### config.mk
export PLATFORM = ihp-sg13g2
export DESIGN_NAME = otter_fetch_queue
export DESIGN_NICKNAME = d
export VERILOG_FILES = /design/src/rtl/otter_pkg.sv /design/src/rtl/fetch_fifo.sv /design/src/rtl/otter_fetch_queue.sv
export SDC_FILE = /design/constraint.sdc
export NUM_CORES = 1
export LEC_CHECK = 0
export BUFFER_PORTS_ARGS = -buffer_cell sg13g2_buf_4
export CAP_MARGIN = 20
export CELL_PAD_IN_SITES_DETAIL_PLACEMENT = 0
export CELL_PAD_IN_SITES_GLOBAL_PLACEMENT = 2
export CORE_MARGIN = 20
export CORE_UTILIZATION = 43
export CTS_BUF_LIST = sg13g2_buf_4 sg13g2_buf_8
export CTS_CLUSTER_SIZE = 7
export DETAILED_ROUTE_END_ITERATION = 16
export HOLD_SLACK_MARGIN = 0.06
export PLACE_DENSITY = 0.84
export SYNTH_ARGS = -nofsm -noshare
export SYNTH_HDL_FRONTEND = slang
export SYNTH_SLANG_ARGS = --single-unit
### constraint.sdc
create_clock -name CLK -period 4.1 [get_ports CLK]
set_input_delay 0.41 -clock CLK [delete_from_list [all_inputs] [get_ports CLK]]
set_output_delay 0.41 -clock CLK [all_outputs]
set_load 0.1 [all_outputs]
### src/rtl/otter_pkg.sv
// Shared OTTER types: fetch queue entry and the decode bubble instruction.
package otter_pkg;

    // One fetched instruction paired with the PC it was fetched from.
    typedef struct packed {
        logic [31:0] pc;
        logic [31:0] instr;
    } fetch_entry_t;

    // addi x0, x0, 0 -- inserted by decode when it needs a bubble.
    localparam logic [31:0] NOP_INSTR = 32'h0000_0013;

endpackage

### src/rtl/fetch_fifo.sv
// DEPTH-entry synchronous FIFO of fetch entries with a flush that wins over push/pop.
module fetch_fifo
    import otter_pkg::*;
#(
    parameter int DEPTH = 4,
    localparam int CW = $clog2(DEPTH + 1),
    localparam int PW = $clog2(DEPTH)
) (
    input  logic         CLK,
    input  logic         RESET_N,
    input  logic         flush,
    input  logic         push,
    input  fetch_entry_t wdata,
    input  logic         pop,
    output fetch_entry_t rdata,
    output logic [CW-1:0] count
);

    fetch_entry_t  r_mem [DEPTH];
    logic [PW-1:0] r_wptr;
    logic [PW-1:0] r_rptr;
    logic [CW-1:0] r_count;

    // Storage needs no reset: entries are only visible once count says so.
    always_ff @(posedge CLK) begin
        if (push && !flush) r_mem[r_wptr] <= wdata;
    end

    // Pointers wrap naturally; count separates full from empty.
    always_ff @(posedge CLK or negedge RESET_N) begin
        if (!RESET_N) begin
            r_wptr  <= '0;
            r_rptr  <= '0;
            r_count <= '0;
        end else if (flush) begin
            r_wptr  <= '0;
            r_rptr  <= '0;
            r_count <= '0;
        end else begin
            if (push) r_wptr <= r_wptr + PW'(1);
            if (pop)  r_rptr <= r_rptr + PW'(1);
            r_count <= r_count + CW'(push) - CW'(pop);
        end
    end

    assign rdata = r_mem[r_rptr];
    assign count = r_count;

endmodule

### src/rtl/otter_fetch_queue.sv
// OTTER fetch front end: PC generator, credit-limited imem requests, {pc,instr} queue.
module otter_fetch_queue
    import otter_pkg::*;
#(
    parameter int          DEPTH    = 4,
    parameter int          ADDR_W   = 14,
    parameter logic [31:0] RESET_PC = 32'h0000_0000,
    localparam int         CW       = $clog2(DEPTH + 1)
) (
    input  logic              CLK,
    input  logic              RESET_N,
    input  logic              redirect_valid,
    input  logic [31:0]       redirect_pc,
    output logic              mem_rden,
    output logic [ADDR_W-1:0] mem_addr,
    input  logic [31:0]       mem_rdata,
    output logic              out_valid,
    input  logic              out_ready,
    output logic [31:0]       out_instr,
    output logic [31:0]       out_pc,
    output logic [31:0]       out_pc_plus4,
    output logic [CW-1:0]     fill_level
);

    logic [31:0] r_pc;
    logic        r_epoch;
    logic        r_inf;
    logic        r_inf_tag;
    logic [31:0] r_inf_pc;

    logic          w_deq;
    logic          w_push;
    logic [CW:0]   w_used;
    logic [CW-1:0] w_count;
    fetch_entry_t  w_head;
    fetch_entry_t  w_wdata;
    logic          w_unused_rpc_lo;

    // Word alignment is forced, so the low redirect bits are never looked at.
    assign w_unused_rpc_lo = ^redirect_pc[1:0];

    assign out_valid = (w_count != '0);
    assign w_deq     = out_valid && out_ready;

    // Credits: queued + in flight, minus the slot freed by this cycle's deq.
    assign w_used   = {1'b0, w_count} + (CW+1)'(r_inf) - (CW+1)'(w_deq);
    assign mem_rden = RESET_N && !redirect_valid && (w_used < (CW+1)'(DEPTH));
    assign mem_addr = r_pc[ADDR_W+1:2];

    // Responses from a previous epoch belong to a squashed path.
    assign w_push  = r_inf && (r_inf_tag == r_epoch);
    assign w_wdata = '{pc: r_inf_pc, instr: mem_rdata};

    fetch_fifo #(.DEPTH(DEPTH)) u_fifo (
        .CLK     (CLK),
        .RESET_N (RESET_N),
        .flush   (redirect_valid),
        .push    (w_push),
        .wdata   (w_wdata),
        .pop     (w_deq),
        .rdata   (w_head),
        .count   (w_count)
    );

    // Empty queue presents zeros so downstream sees clean reset-like values.
    assign out_pc       = out_valid ? w_head.pc    : 32'h0;
    assign out_instr    = out_valid ? w_head.instr : 32'h0;
    assign out_pc_plus4 = out_pc + 32'd4;
    assign fill_level   = w_count;

    // PC advance, redirect and epoch/in-flight tracking.
    always_ff @(posedge CLK or negedge RESET_N) begin
        if (!RESET_N) begin
            r_pc      <= RESET_PC;
            r_epoch   <= 1'b0;
            r_inf     <= 1'b0;
            r_inf_tag <= 1'b0;
            r_inf_pc  <= 32'h0;
        end else if (redirect_valid) begin
            r_pc    <= {redirect_pc[31:2], 2'b00};
            r_epoch <= ~r_epoch;
            r_inf   <= 1'b0;
        end else begin
            r_inf <= mem_rden;
            if (mem_rden) begin
                r_inf_tag <= r_epoch;
                r_inf_pc  <= r_pc;
                r_pc      <= r_pc + 32'd4;
            end
        end
    end

endmodule

==> Word-level counts from Yosys, hierarchy flattened <==
Memory sizes are Yosys's and may differ from the RTL's.
Index checks and enable logic that the tools add are counted.
{ "word_totals": {"ram_bits": 256, "ff_bits": 74, "out_inout_bits": 115, "elab_cells": 44, "input_bits": 68, "mem_count": 1} }
{ "memory_table": {"columns": ["name", "depth", "width", "read_ports", "rd_clocked_by_memory_dff", "wr", "line_no", "source"], "rows": [
  ["u_fifo.r_mem", 4, 64, 1, 0, 1, "fetch_fifo.sv:19", "fetch_entry_t r_mem [DEPTH];"]
]} }
{ "op_classes": {"n_bitwise": 2, "eq_ne": 1, "magnitude_cmp": 1, "reduce_logical": 11, "muxes": 12, "add_sub_neg": 8} }
{ "ops": {"columns": ["cell", "n"], "rows": [
  ["$mux W32", 4],
  ["$add A32 B3 Y32 const B", 2],
  ["$mux W2", 4],
  ["$reduce_bool A2 Y1", 3],
  ["$logic_and A1 B1 Y1", 5],
  ["$add A2 B1 Y2 const B", 2],
  ["$add A3 B1 Y4", 1],
  ["$lt A4 B3 Y1 const B", 1],
  ["$sub A4 B1 Y4", 1],
  ["$add A3 B1 Y3", 1],
  ["$mux W1", 3],
  ["$mux W3", 1],
  ["$reduce_bool A3 Y1", 1],
  ["$sub A3 B1 Y3", 1],
  ["$not A1 Y1", 2],
  ["$reduce_and A2 Y1", 1],
  ["$eq A1 B1 Y1", 1],
  ["$logic_not A1 Y1", 1]
]} }

==> Longest topological paths before layout <==
Gate-level depths: netlist of the first run.
{ "depth": {"ltp_word": 7, "depth_mapped": 11, "mapped_depth_nobuf": 7} }

==> By module <==
Synthesis of the first run repeated with hierarchy kept, for this count alone.
{ "unflattened": {"cells_unflattened": 1178, "hier_area_um2": 29545.4} }
{ "by_module_without_submodules": {"columns": ["mod", "seq_area_each_um2", "instances", "cells_per_inst", "area_per_inst_um2"], "rows": [
  ["fetch_fifo", 12884.1, 1, 661, 21707.4],
  ["otter_fetch_queue", 3086.3, 1, 517, 7837.9]
]} }

==> Least setup slack after synthesis of the first run <==
OpenSTA, ideal clock, no wires.
{ "synth_path": {"kind": "register to output", "startpoint": "reg u_fifo.r_count[1], in the netlist u_fifo.count[1]", "endpoint": "out out_pc_plus4[31]", "n_path_buf": 4, "slack_ps": 1327, "required_ps": 3690, "stages_incl_launch_ff": 11, "arrival_time_ps": 2363, "path_cell_list": "dfrbpq_1 > buf_2 > nor3_2 > buf_8 > inv_8 > buf_8 > and2_1 > buf_1 > and4_1 > nand4_1 > xnor2_1"} }
{ "synth_between": {"elab_chain_len": 3} }
{ "synth_rtl": {"columns": ["element", "line_no", "source"], "rows": [
  ["from (decl)", "fetch_fifo.sv:22", "logic [CW-1:0] r_count;"],
  ["from (signal assigned)", "fetch_fifo.sv:42", "r_count <= r_count + CW'(push) - CW'(pop);"],
  ["$reduce_bool A3 Y1", "otter_fetch_queue.sv:42", "assign out_valid = (w_count != '0);"],
  ["$mux W32", "otter_fetch_queue.sv:66", "assign out_pc = out_valid ? w_head.pc : 32'h0;"],
  ["named net out_pc[27]", "otter_fetch_queue.sv:20", "output logic [31:0] out_pc,"],
  ["$add A32 B3 Y32", "otter_fetch_queue.sv:68", "assign out_pc_plus4 = out_pc + 32'd4;"],
  ["to (decl)", "otter_fetch_queue.sv:21", "output logic [31:0] out_pc_plus4,"]
]} }
The timed path passes the listed nets, and every way through them passes these cells.

==> Worst setup path in the final report of the first run <==
{ "layout_path": {"startpoint": "reg u_fifo.r_rptr[0]", "endpoint": "out out_pc_plus4[29]"} }
{ "layout_between": {"elab_chain_len": 3} }
{ "layout_rtl": {"columns": ["element", "line_no", "source"], "rows": [
  ["from (decl)", "fetch_fifo.sv:21", "logic [PW-1:0] r_rptr;"],
  ["from (signal assigned)", "fetch_fifo.sv:41", "if (pop) r_rptr <= r_rptr + PW'(1);"],
  ["$mem_v2 Z4 W64", null, null],
  ["$mux W32", "otter_fetch_queue.sv:66", null],
  ["$add A32 B3 Y32", "otter_fetch_queue.sv:68", null]
]} }
Every way passes these cells.

==> impl_metrics.py, run 1 <==
metrics = {
    "status": {
        "status": "complete, no violations",
    },
    "routing": {
        "drt_pre_antenna_iters": 4,
        "routed-wl-metal4_um": 277,
        "post-route-drc-count": 0,
        "metal3_wirelength_mm": 22.6,
        "drt_iter0_markers": 362,
        "drt-wirelength-per-cell_um": 29.8,
        "route.antenna.remaining_nets": 0,
        "drt-metal2-wl_mm": 25.9,
        "dr_total_vias": 9313,
        "routed_wirelength_mm": 48.7,
        "route.detailed.vias_per_inst": 5.70,
    },
    "cells_and_area": {
        "area_growth_pct": 19.5,
        "regArea_um2": 15600,
        "drive_above_1_share_pct": 14.8,
        "antennaDiodeCount": 0,
        "filler_cell_count": 3353,
        "multiInputGateArea_um2": 11000,
        "finish.net_count": 1702,
        "layoutNonFillerInstCount": 1635,
    },
    "sta": {
        "fin_worst_skew_ps": 10.1,
        "ratio_of_final_minimum_period_to_clock_period_pct": 79.3,
        "tightestPinTransition_ps": 1130,
        "drv_fanout": 0,
        "post-route-min-period_ps": 3250,
        "hold_viol_final": 0,
        "tns_ps": 0,
        "timing.max_slew.rel_slack_pct": 54.9,
        "setup_viol": 0,
        "rsz_0062_raised_after_global_routing": "no",
        "timing.final.max_slew_violations": 0,
        "fmaxAchievable_ghz": 0.308,
    },
    "critical_path": {
        "wp_data_required_ps": 3690,
        "r2r_end": "u_fifo.r_mem[0][58]",
        "r2r_cells": 6,
        "critical_path_arrival_ps": 2840,
        "startpoint_of_the_most_critical_setup_path": "u_fifo.r_rptr[0]",
        "crit_type": "reg2out",
        "setup.worst_path.end_class": "output pin",
        "reg2reg_from": "r_epoch",
        "crit_buf_inv": 2,
        "timing.critical_path.from_type": "register",
        "regToRegSetupSlack_ps": 1610,
        "cp_slowest_cell": "nand4_1",
        "critical_path.cell_chain": "buf_1 -> mux4_1 -> and4_2 -> nand4_1 -> nor4_2 -> nand4_1 -> a21oi_1 -> buf_4",
        "timing.critical_path.max_delay_family": "simple AND/OR/NAND/NOR gates",
        "cpMostUsedCell": "nand4_1",
        "maximum_fanout_count_along_the_critical_path": 8,
        "critPathMaxStageDelay_ps": 470,
    },
    "yosys": {
        "synth.cell_area_um2": 27900,
        "yosys.cell_count.top_type": "dfrbpq_1",
        "yosys.area_share.xor_xnor_pct": 2.97,
        "netlist_instances": 1145,
        "postSynthAreaPerCell_um2": 24.3,
        "commonest_cells_post_synth": "dfrbpq_1, mux2_1, buf_1",
        "commonest_register_cell_after_synthesis": "dfrbpq_1",
        "ys_seq_area_share_pct": 55.9,
        "synth.largest_area_cell": "dfrbpq_1",
        "yosys-mux-area-fraction_pct": 27.4,
        "ys_top_cells_by_area": "dfrbpq_1, mux2_1, mux4_1, xnor2_1, and2_1",
        "compound_gate_fraction_of_synth_area_pct": 1.50,
        "synthDistinctLibCells": 39,
        "simple_gate_area_share_of_the_yosys_netlist_pct": 7.64,
        "yosys_warnings": 1,
        "main_combinational_cell_family_by_area_after_synthesis": "multiplexers",
        "yosys.area.top_type_share_pct": 55.9,
        "synth-seq-cells": 318,
    },
    "floorplan": {
        "fp.dieW_um": 295,
        "initial_utilization_pct": 43.9,
        "die-area_um2": 86800,
        "fp-row-count": 66,
        "placeable_core_area_um2": 63500,
        "tapCellCount": 0,
        "top_level_ports": 183,
        "floorplan.die.height_um": 295,
    },
    "clock_tree": {
        "cts-htree-levels": 3,
        "cts_made_buffers": 55,
        "clk_root_buffer_cell": "buf_8",
        "cts_buffer_depth": 3,
        "clk_latency_ps": 300,
        "cts.clk_slew.worst_paths_ps": 30,
        "cts_tree": "built",
        "post_cts_resized": 0,
        "tritoncts_num_sinks": 318,
        "post-cts-setup-buffers": 0,
        "hold_buffers": 0,
    },
    "grt": {
        "globalRouteTotalUtil_pct": 7.27,
        "grt_use_metal2_pct": 17.1,
        "overflow": 0,
        "metal3_usage_pct": 12.4,
        "global_route_wire_length_before_repair_mm": 74.2,
        "grt_antenna_before_repair": 0,
        "gr_busiest_metal": "Metal2",
        "first_global_vias": 10400,
        "grt_start_max_net_pins": 9,
        "grt_use_metal4_pct": 0,
    },
    "min_path": {
        "timing.hold.worst.start": "redirect_pc[14]",
        "min-delay-path-class": "in2reg",
        "hold_path_end": "r_pc[14]",
        "min_delay_path_depth": 3,
    },
    "power": {
        "cellPowerDensity_nw_per_um2": 284,
        "standby_leakage_power_uw": 2.10,
        "peakVddDrop_mv": 2.40,
    },
    "placed_design": {
        "port_buffers": 176,
        "routability_congestion_estimate": 0.504,
        "dpl.cell_count": 1577,
        "place_hpwl_mm": 38.7,
    },
    "job": {
        "maxCapViolCount": 0,
    },
}
[power breakdown]
part	internal, µW	switching (µW)
Clock	1020	771
Combinational	1030	1300
Sequential	5060	271
Total	7120	2350
[worst max-delay path by stage]
stage                             endpoint  cells after the start
final                     out_pc_plus4[29]                      8
after CTS                 out_pc_plus4[29]                     10
after detailed placement  out_pc_plus4[29]                     10
after floorplan           out_pc_plus4[31]                     10
after global placement    out_pc_plus4[29]                     10
after global routing      out_pc_plus4[29]                      8
[layer usage]
| layer | vias to the layer above | share of wire [%] |
|---|---|---|
| Metal5 | - | 0 |
| Metal4 | 0 | 0.57 |
| Metal3 | 30 | 46 |
| Metal2 | 4172 | 53 |
| Metal1 | 5111 | - |
[worst min-delay path: cells and delay by family]
| family | cells | cell delay (ps) |
|---|---|---|
| AOI/OAI and AO/OA | 1 | 40 |
| buffers and inverters | 1 | 60 |
| and+or+nand+nor | 1 | 30 |
[layout make-up]
cell class,count,area share [%]
clock buffer,57,4.04
clock inverter,1,0.0327
inverter,32,0.561
multi-input combinational,693,33.1
sequential,318,46.8
tie,252,5.49
timing repair buffer,282,9.99
[cells by family (layout without fill, tap and decap cells)]
| kind of cell | after synthesis | after routing |
|---|---|---|
| and+or+nand+nor | 241 | 241 |
| buffers and inverters | 132 | 372 |
| AOI/OAI and AO/OA | 45 | 45 |
| DFF | 318 | 318 |
| other | 2 | 252 |
| xor gates and xnor gates | 57 | 57 |
| muxes | 350 | 350 |
[state kept, by name, summed over array words and instances (netlist names), 2 cells and up]
register       cells
u_fifo.count       3
u_fifo.r_rptr      2
r_pc              30
r_inf_pc          30
u_fifo.r_mem     248
u_fifo.r_wptr      2
[through the flow]
step | util (%) | power [µW] | setup WS (ps) | area [µm²] | hold WS [ps]
after CTS | 52.5 | 9540 | 792 | 33300 | 247
after global routing | 52.5 | 9820 | 629 | 33300 | 239
after global placement | 50.3 | 7700 | 1130 | 31900 | 286
after detailed placement | 50.3 | 7740 | 1120 | 31900 | 294
after floorplan | - | 7120 | 1330 | 29700 | 274
final | 52.5 | 9470 | 849 | 33300 | 281
[cell usage in the layout (no fill, tap or decap)]
cell type    n
and4_1       2
tiehi      248
a21oi_1      4
tielo        4
and2_1      60
buf_2        2
nand3_1     21
nand3b_1     1
o21ai_1     38
nor2_2       1
nor2_1      34
mux4_1      65
and3_1       3
a221oi_1     1
inv_4        1
buf_1      104
xor2_1       7
inv_8        1
nand2_2      1
inv_1       31
or2_1        2
nor2b_1      3
nor3_1      14
nand2b_1     1
nand4_1      6
a21o_1       1
nor3_2       1
nand2_1     66
nor4_1      18
or3_1        1
xnor2_1     50
a22oi_1      1
dfrbpq_1   318
buf_4      176
buf_8       57
and4_2       1
nor4_2       1
or4_1        4
mux2_1     285
No activity file was read; power rests on OpenSTA's default activity.
==> run 2: changes to the inputs <==
--- a/config.mk
+++ b/config.mk
@@ -5,17 +5,18 @@
 export SDC_FILE = /design/constraint.sdc
 export NUM_CORES = 1
 export LEC_CHECK = 0
+export ABC_AREA = 1
 export BUFFER_PORTS_ARGS = -buffer_cell sg13g2_buf_4
 export CAP_MARGIN = 20
 export CELL_PAD_IN_SITES_DETAIL_PLACEMENT = 0
 export CELL_PAD_IN_SITES_GLOBAL_PLACEMENT = 2
 export CORE_MARGIN = 20
-export CORE_UTILIZATION = 43
+export CORE_UTILIZATION = 39
 export CTS_BUF_LIST = sg13g2_buf_4 sg13g2_buf_8
 export CTS_CLUSTER_SIZE = 7
 export DETAILED_ROUTE_END_ITERATION = 16
 export HOLD_SLACK_MARGIN = 0.06
-export PLACE_DENSITY = 0.84
+export PLACE_DENSITY = 0.86
 export SYNTH_ARGS = -nofsm -noshare
 export SYNTH_HDL_FRONTEND = slang
 export SYNTH_SLANG_ARGS = --single-unit
==> constraint.sdc (replaced) <==
create_clock -name CLK -period 3.4 [get_ports CLK]
set_input_delay 0.34 -clock CLK [delete_from_list [all_inputs] [get_ports CLK]]
set_output_delay 0.34 -clock CLK [all_outputs]
set_load 0.1 [all_outputs]
==> run 2 against run 1 <==
Register-to-register slack lost 1200 ps. Critical path type unchanged. Die area grew 10%. Non-clock buffer count grew 104. Total power grew 55%. Clock power grew 23%. Clock skew shrank 2.9 ps. Highest routed layer unchanged. Largest cell class unchanged. Flip-flop and latch count is the same.
==> impl_metrics.py, run 2 <==
metrics = {
    "sta": {
        "timing.max_slew.rel_slack_pct": 83.7,
        "hold_viol_final": 0,
        "ratio_of_final_minimum_period_to_clock_period_pct": 95.4,
        "tightestPinTransition_ps": 409,
        "rsz_0062_raised_after_global_routing": "yes",
        "fmaxAchievable_ghz": 0.308,
        "timing.final.max_slew_violations": 0,
        "final.setup.worst_slack_ps": 155,
        "setup_viol": 0,
        "fin_worst_skew_ps": 7.20,
        "drv_fanout": 0,
        "post-route-min-period_ps": 3240,
    },
    "yosys": {
        "commonest_cells_post_synth": "nand2_1, o21ai_1, dfrbpq_1",
        "ys_top_cells_by_area": "dfrbpq_1, o21ai_1, nand2_1, a21oi_1, inv_1",
        "synthDistinctLibCells": 32,
        "synth.largest_area_cell": "dfrbpq_1",
        "synth-seq-cells": 318,
        "yosys-mux-area-fraction_pct": 0.129,
        "compound_gate_fraction_of_synth_area_pct": 17.1,
        "postSynthAreaPerCell_um2": 15.1,
        "yosys_warnings": 1,
        "commonest_register_cell_after_synthesis": "dfrbpq_1",
        "ys_seq_area_share_pct": 55.2,
        "synth.cell_area_um2": 28200,
        "yosys.area_share.xor_xnor_pct": 1.39,
        "netlist_instances": 1864,
        "yosys.area.top_type_share_pct": 55.2,
        "main_combinational_cell_family_by_area_after_synthesis": "simple AND/OR/NAND/NOR gates",
        "simple_gate_area_share_of_the_yosys_netlist_pct": 18.3,
    },
    "routing": {
        "dr_total_vias": 13000,
        "route.detailed.vias_per_inst": 5.39,
        "routed_wirelength_mm": 57.0,
        "drt_pre_antenna_iters": 4,
        "route.antenna.remaining_nets": 0,
        "drt_iter0_markers": 505,
        "post-route-drc-count": 0,
        "drt-wirelength-per-cell_um": 23.5,
    },
    "power": {
        "p_clk_share_pct": 15.1,
        "p_int_uw": 9260,
        "portion_of_total_power_attributed_to_sequential_cells_pct": 46.3,
        "power_uw": 14700,
        "pwr-share-comb_pct": 38.6,
        "peakVddDrop_mv": 19.3,
        "total_switching_power_uw": 5390,
        "cellPowerDensity_nw_per_um2": 424,
        "standby_leakage_power_uw": 2.45,
        "netSwitchingFraction_pct": 36.8,
    },
    "floorplan": {
        "placeable_core_area_um2": 71100,
        "top_level_ports": 183,
        "fp.dieW_um": 309,
        "floorplan.die.height_um": 309,
        "tapCellCount": 0,
        "initial_utilization_pct": 39.7,
        "die-area_um2": 95500,
        "fp-row-count": 70,
    },
    "critical_path": {
        "regToRegSetupSlack_ps": 410,
        "setup.worst_path.end_class": "output pin",
        "timing.critical_path.from_type": "register",
        "maximum_fanout_count_along_the_critical_path": 8,
        "wp_data_required_ps": 3060,
        "crit_type": "reg2out",
        "critical_path_arrival_ps": 2900,
    },
    "cells_and_area": {
        "design_area_um2": 34600,
        "antennaDiodeCount": 0,
        "area_growth_pct": 22.6,
        "layout_top_registers": "u_fifo.r_mem x248, r_inf_pc x30, r_pc x30",
        "filler_cell_count": 4269,
        "finish.net_count": 2483,
        "max_reg_flops": 248,
        "mostFrequentLayoutCell": "o21ai_1",
        "largest-register": "u_fifo.r_mem",
        "layout_common_cells": "o21ai_1, nand2_1, dfrbpq_1, tiehi, inv_1",
        "final_util_pct": 48.6,
        "drive_above_1_share_pct": 12.4,
    },
    "placed_design": {
        "place_ws_ps": -33.1,
        "port_buffers": 176,
        "placement.cell_area_um2": 32900,
        "place_hpwl_mm": 44.5,
        "routability_congestion_estimate": 0.524,
    },
    "grt": {
        "grt_start_max_net_pins": 9,
        "overflow": 0,
        "globalRouteTotalUtil_pct": 7.78,
        "grt_antenna_before_repair": 0,
        "global_route_wire_length_before_repair_mm": 89.3,
        "first_global_vias": 13700,
    },
    "clock_tree": {
        "clk_root_buffer_cell": "buf_8",
        "tritoncts_num_sinks": 318,
        "cts_made_buffers": 55,
        "clk_latency_ps": 310,
        "cts_buffer_depth": 3,
        "cts-htree-levels": 3,
        "cts.clk_slew.worst_paths_ps": 30,
        "cts_tree": "built",
    },
    "min_path": {
        "min-delay-path-class": "in2reg",
    },
    "job": {
        "maxCapViolCount": 0,
    },
    "status": {
        "status": "complete, no violations",
    },
}
run 2: cell count changes in the layout (fill, tap and decap cells not counted), moves of 95 or more:
cell | before | now
a21oi_1 | 4 | 128
mux2_1 | 285 | 2
o21ai_1 | 38 | 368
buf_1 | 104 | 199
inv_1 | 31 | 205
nand2_1 | 66 | 362
run 2: path summary, 6_finish.rpt:
kind | start | to | depth (start not counted)
worst max-delay path | u_fifo.r_rptr[0] | out_pc_plus4[24] | 21
worst min-delay path | redirect_pc[2] | r_pc[2] | 3
worst max register to register | r_pc[3] | r_pc[29] | 22
worst min register to register | r_epoch | r_epoch | 1
max in group asynchronous | RESET_N | r_inf_pc[6] | 5
min in group asynchronous | RESET_N | r_inf_pc[15] | 2
run 2: stage by stage:
step                TNS, ps  hold WS [ps]  std cells
finish                    0           207       2421
global route           -242           174       2421
CTS                       0           172       2407
detailed placement    -33.1           267       2336
global placement          0           269       2336
floorplan              -743           256       2114
run 2: layout make-up:
type,instances,area [µm²],share of cell area [%]
multi-input combinational,1199,10500,30.4
clock buffer,57,1340,3.89
clock inverter,6,38.1,0.110
timing repair buffer,386,4160,12.0
inverter,203,1110,3.22
sequential,318,15600,45.1
tie,252,1830,5.29
run 2: what timing repair did:
| item | 4_1_cts | 5_1_grt |
|---|---|---|
| setup buffers | 8 | 15 |
| gates cloned | 0 | 0 |
| setup endpoints to repair | 13 | 10 |
| resized for setup | 6 | 17 |
| pin swaps | 5 | 19 |
| hold buffers | 0 | 0 |
run 2: power groups by stage:
stage	Sequential [µW]	Combinational, µW	Clock, µW
2_1_floorplan	6770	4080	0
3_3_place_gp	6830	5620	0
3_5_place_dp	6850	5650	0
4_1_cts	6800	5680	2260
5_1_grt	6860	6080	2400
6_report	6780	5650	2220
run 2: kinds of logic (layout without fill, tap and decap cells):
kind of cell | after synthesis | count (layout)
and+or+nand+nor | 645 | 645
other | 2 | 252
AOI/OAI and AO/OA | 525 | 525
muxes | 2 | 2
buffers and inverters | 345 | 652
xor gates and xnor gates | 27 | 27
DFF | 318 | 318
run 2: critical path, cell delays in order (launching register included):
cell	delay (ps)
dfrbpq_2	220
buf_8	100
buf_1	110
nand2b_1	60
nand3_1	100
a21oi_2	120
nand4_1	180
or2_1	160
nor2_2	70
nand3_1	100
nand2b_1	110
nand2b_2	150
nor2_2	100
nand2_2	70
nor2_2	110
nand2_2	110
nor3_2	140
nand2_2	100
nor2b_2	130
nand2_2	100
xnor2_1	120
buf_8	140
run 2: layer usage:
layer | GRT usage [%] | vias up | part of all wire [%] | wire length (µm)
Metal1 | - | 7143 | - | -
Metal2 | 17.8 | 5788 | 51 | 29000
Metal3 | 13.7 | 115 | 48 | 27300
Metal4 | 0 | 0 | 1.3 | 762
Metal5 | 0 | - | 0 | 0
